--- src/rtl/card_display_bank.sv ---
// card_display_bank: NUM_CH card slots, each decoded to a registered active-low 7-segment digit
// with per-slot blink blanking. Define CARD_DISPLAY_SCORE_EN to add the registered score output.
module card_display_bank #(
  parameter int NUM_CH    = 6,
  parameter int BLINK_DIV = 8
) (
  input  logic                      slow_clock,
  input  logic                      resetb,
  input  logic                      wr_en,
  input  logic [$clog2(NUM_CH)-1:0] wr_addr,
  input  logic [3:0]                wr_card,
  input  logic                      clear_all,
  input  logic [NUM_CH-1:0]         blink_mask,
  output logic [7*NUM_CH-1:0]       hex_out,
`ifdef CARD_DISPLAY_SCORE_EN
  output logic [3:0]                score,
`endif
  output logic                      blink_phase
);

  localparam int AW = $clog2(NUM_CH);
  localparam int CW = $clog2(BLINK_DIV);
  localparam logic [6:0] SEG_BLANK = 7'b1111111;

  logic [NUM_CH-1:0][3:0]  card_q, card_d;
  logic [CW-1:0]           blink_cnt_q, blink_cnt_d;
  logic                    blink_phase_q, blink_phase_d;
  logic [7*NUM_CH-1:0]     hex_q, hex_d;

  // Segment order is g f e d c b a (bit 6 .. bit 0), active-low.
  function automatic logic [6:0] decode_card(input logic [3:0] card);
    logic [6:0] seg;
    seg = SEG_BLANK;
    case (card)
      4'd1:    seg = 7'b0001000;
      4'd2:    seg = 7'b0100100;
      4'd3:    seg = 7'b0110000;
      4'd4:    seg = 7'b0011001;
      4'd5:    seg = 7'b0010010;
      4'd6:    seg = 7'b0000010;
      4'd7:    seg = 7'b1111000;
      4'd8:    seg = 7'b0000000;
      4'd9:    seg = 7'b0010000;
      4'd10:   seg = 7'b1000000;
      4'd11:   seg = 7'b1100001;
      4'd12:   seg = 7'b0011000;
      4'd13:   seg = 7'b0001001;
      default: seg = SEG_BLANK;
    endcase
    return seg;
  endfunction

  // Write port: a single-cycle strobe, no backpressure. wr_en with a valid wr_addr
  // loads the slot on that edge; out-of-range addresses match no slot and are dropped.
  always_comb begin
    card_d = card_q;
    if (clear_all) begin
      card_d = '0;
    end else if (wr_en) begin
      for (int i = 0; i < NUM_CH; i++) begin
        if (wr_addr == AW'(i)) begin
          card_d[i] = wr_card;
        end
      end
    end
  end

  always_comb begin
    blink_cnt_d   = blink_cnt_q + 1'b1;
    blink_phase_d = blink_phase_q;
    if (blink_cnt_q == CW'(BLINK_DIV - 1)) begin
      blink_cnt_d   = '0;
      blink_phase_d = ~blink_phase_q;
    end
  end

  // Blanking uses the registered phase, so it lines up with the card registers.
  always_comb begin
    hex_d = '1;
    for (int i = 0; i < NUM_CH; i++) begin
      if (blink_mask[i] && !blink_phase_q) begin
        hex_d[7*i +: 7] = SEG_BLANK;
      end else begin
        hex_d[7*i +: 7] = decode_card(card_q[i]);
      end
    end
  end

  always_ff @(posedge slow_clock or negedge resetb) begin
    if (!resetb) begin
      card_q        <= '0;
      blink_cnt_q   <= '0;
      blink_phase_q <= 1'b1;
      hex_q         <= '1;
    end else begin
      card_q        <= card_d;
      blink_cnt_q   <= blink_cnt_d;
      blink_phase_q <= blink_phase_d;
      hex_q         <= hex_d;
    end
  end

  assign hex_out     = hex_q;
  assign blink_phase = blink_phase_q;

`ifdef CARD_DISPLAY_SCORE_EN
  localparam int SW = $clog2(9 * NUM_CH + 1);

  logic [SW-1:0] pip_sum;
  logic [3:0]    score_q, score_d;

  function automatic logic [3:0] pip_value(input logic [3:0] card);
    return ((card >= 4'd1) && (card <= 4'd9)) ? card : 4'd0;
  endfunction

  always_comb begin
    pip_sum = '0;
    for (int i = 0; i < NUM_CH; i++) begin
      pip_sum = pip_sum + SW'(pip_value(card_q[i]));
    end
    score_d = 4'(pip_sum % SW'(10));
  end

  always_ff @(posedge slow_clock or negedge resetb) begin
    if (!resetb) begin
      score_q <= '0;
    end else begin
      score_q <= score_d;
    end
  end

  assign score = score_q;
`endif

endmodule

--- config.mk ---
export PLATFORM = asap7
export DESIGN_NAME = card_display_bank
export DESIGN_NICKNAME = d
export VERILOG_FILES = /design/src/rtl/card_display_bank.sv
export SDC_FILE = /design/constraint.sdc
export NUM_CORES = 1
export LEC_CHECK = 0
export BUFFER_PORTS_ARGS = -buffer_cell BUFx4_ASAP7_75t_R
export CAP_MARGIN = 20
export CORE_MARGIN = 1
export CORE_UTILIZATION = 45
export CORNER = TC
export CTS_CLUSTER_SIZE = 20
export DETAILED_ROUTE_END_ITERATION = 7
export PLACE_DENSITY = 0.76
export SETUP_SLACK_MARGIN = 10.0
export SKIP_LAST_GASP = 1
export SLEW_MARGIN = 10
export SYNTH_ARGS = -nofsm -noshare
export SYNTH_HDL_FRONTEND = slang
export SYNTH_SLANG_ARGS = --single-unit
export TNS_END_PERCENT = 5
--- constraint.sdc ---
# times in ps, capacitances in fF
create_clock -name slow_clock -period 290 [get_ports slow_clock]
set_input_delay 14.5 -clock slow_clock [delete_from_list [all_inputs] [get_ports slow_clock]]
set_output_delay 14.5 -clock slow_clock [all_outputs]
set_load 3 [all_outputs]
==> out/metrics.csv <==
stage,metric,value,unit
status,outcome,"finished, final reports clean",
layout,syn_to_final_growth,21.7,%
layout,final_core_util,56.6,%
clock_tree,cts_root_buf,BUFx4,
clock_tree,cts.clk_slew.worst_paths,21,ps
routing,antenna_left,0,
die,initial_utilization,46.5,%
hold_path,min_path_type,input port to flip-flop,
yosys,syn_area_per_cell,0.141,um2
routing,drc,0,
placed_design,place_congestion,0.537,
die,core_region_area,120,um2
routing,viasPerCell,6.36,
clock_tree,tritoncts,done,
hold_path,whs_path_depth,3,
pwr,p_per_area,8310,mW/mm2
setup_path,start_kind,flip-flop,
die,die_area,172,um2
routing,totalWireLength,925,um
grt,grt-ovfl-total,0,
setup_path,path_max_fanout,10,
layout,drive_above_1_share,34.5,%
hold_path,whs_endpoint,hex_out[34],
grt,grt_pass1_vias,3521,
grt,grt_pass1_wl,1.56,mm
die,die_h,13.1,um
yosys,synth_compound_area_share,20.9,%
clock_tree,htree_levels,3,
clock_tree,clock_latency,62,ps
clock_tree,post_cts.repair.setup_buffers,0,
setup_path,path_class,flip-flop to flip-flop,
yosys,synth_cells,394,
yosys,synth.distinct_cells,25,
yosys,synthAdderAreaFrac,1.42,%
clock_tree,clk_path_buf_depth,2,
yosys,synth-xor-area-share,2.31,%
setup_path,rr_worst_depth,4,
layout,final_cell_count_no_fill,608,
pwr,ir_drop,4.95,mV
clock_tree,cts.sinks,70,
timing,max_slew.worst_pin.slew,140,ps
yosys,synth_seq_cells,70,
routing,wl_per_cell,1.52,um
timing,rsz0062_at_grt,no,
placed_design,port_buffers,59,
layout,fin_nets,540,
timing,final_max_slew_viol_count,0,
timing,finalHoldViolCount,0,
routing,first_pass_iters,4,
setup_path,r2r-end,hex_out[18],
timing,relSlewSlack,56.1,%
flow_run,drv_cap,0,
grt,grt_max_degree,52,
timing,fin_worst_skew,3.64,ps
routing,dr_total_vias,3868,
setup_path,crit_arrival,285,ps
timing,final.min_clock_period,229,ps
timing,timing.final.crit_share,79.1,%
yosys,yosysWarnings,1,
layout,seq_area,26.5,um2
timing,fin_ws,60.5,ps
pwr,power_leakage,57.8,nW
yosys,yosysSeqAreaShare,47.7,%
routing,drtIter0Drc,99,
placed_design,dp_hpwl,667,um
layout,fillerInstances,629,
die,rows,40,
timing,holdWs,3.99,ps
grt,grt_use_total,6.74,%
die,io_pins,60,
yosys,synth_comb_area_leader,compound AO/OA/AOI/OAI gates,
timing,setup_viol,0,
setup_path,crit_path_end_kind,flip-flop,
timing,fmaxAchievable,4360,MHz
layout,design_area,67.7,um2
placed_design,postPlaceCellArea,64.5,um2
yosys,synthesis.area,55.6,um2
layout,multiInputGateArea,22.2,um2
die,die_w,13.1,um
setup_path,rrSetupSlack,61,ps
pwr,power,0.563,mW
timing,tns,0,ps
placed_design,dp_cells,577,
setup_path,crit_required,346,ps
hold_path,min_from,blink_mask[4],
setup_path,r2r_start,card_q[10],
yosys,synth-simple-area-share,15.2,%
clock_tree,cts_made_buffers,9,
layout,insertedDiodeCount,0,
placed_design,pre_cts_slack,66.0,ps
==> state kept, by name, indices dropped and copies added (netlist names) <==
| name | cells |
|---|---|
| blink_cnt_q | 3 |
| blink_phase | 1 |
| hex_out | 42 |
| card_q | 24 |
==> layout by cell type (no fill, tap or decap), drive strengths merged <==
cell       synthesis  layout
BUF               34      98
INV               71      72
DFFASRHQN         70      70
TIEHI              1      70
AO21              36      36
OR3               33      33
OA211             28      28
NAND2             17      17
AND2              15      15
NOR2              14      14
OA21              14      14
AO32              12      12
AND4               8       8
OAI21              7       7
XNOR2              7       7
AOI21              6       6
AND3               6       6
MAJ                6       6
AO221              6       6
OR4                2       2
XOR2               1       1
==> worst max path at each step <==
stage / to / from / slack, ps / cells after the start
2_1_floorplan: hex_out[39] / card_q[22] / 96 / 5
3_3_place_gp: hex_out[18] / card_q[10] / 70 / 4
3_5_place_dp: hex_out[18] / card_q[10] / 66 / 4
4_1_cts: hex_out[18] / card_q[10] / 62 / 4
5_1_grt: blink_phase / blink_phase / 55 / 3
6_report: hex_out[18] / card_q[10] / 61 / 4
==> metal layers <==
metal,wire (um),up-vias,track usage [%]
M1,-,1505,-
M2,331,2095,14.5
M3,484,222,13.8
M4,74,46,2.28
M5,35,0,2.49
M6,0,0,0
M7,0,-,0
==> final cells by class <==
class                   instances  area share (%)
flip-flops and latches         70            39.2
multi-input cells             218            32.8
repair buffers                 83            11.9
inverters                      71            5.21
tie cells                      70            4.52
well taps                      80            3.45
clock buffers                  15            2.89
clock inverters                 1           0.108
==> synthesized netlist by cell type <==
library cell | number | area (um2)
XOR2x2 | 1 | 0.160
NAND2x1 | 17 | 1.49
NOR2x1 | 14 | 1.22
AND2x2 | 15 | 1.31
TIEHIx1 | 1 | 0.0437
AO221x1 | 6 | 0.875
OAI21x1 | 7 | 0.816
OA211x2 | 28 | 3.27
AOI21x1 | 6 | 0.700
XNOR2x2 | 7 | 1.12
AO21x1 | 36 | 3.15
BUFx6f | 12 | 1.75
DFFASRHQNx1 | 70 | 26.5
BUFx2 | 22 | 1.60
AND4x1 | 8 | 0.816
INVx3 | 5 | 0.365
MAJx2 | 6 | 0.787
AO32x1 | 12 | 1.40
INVx4 | 6 | 0.525
OR3x1 | 33 | 2.89
INVx2 | 1 | 0.0583
AND3x1 | 6 | 0.525
INVx1 | 59 | 2.58
OA21x2 | 14 | 1.43
OR4x1 | 2 | 0.204
==> power breakdown <==
part	switching, mW	internal [mW]	total (mW)
Sequential	0.0103	0.232	0.242
Combinational	0.0495	0.0486	0.0981
Clock	0.0960	0.126	0.222
Total	0.156	0.407	0.563
==> critical path, cell delays in order, from the launching register on <==
cell,delay [ps]
DFFASRHQNx1,102
INVx4,19
OR3x1,36
OA211x2,38
OR3x1,29
==> cells by family after synthesis <==
family / after synthesis
simple gates: 95
compound gates: 109
xor+xnor: 8
other cells: 1
fa+ha+maj: 6
buf+inv: 105
flops: 70
==> what timing repair did <==
item	CTS	global route
hold endpoints to repair	51	2
gates resized for setup	0	0
hold buffers	13	2
Power figures use the tool's default switching activity.
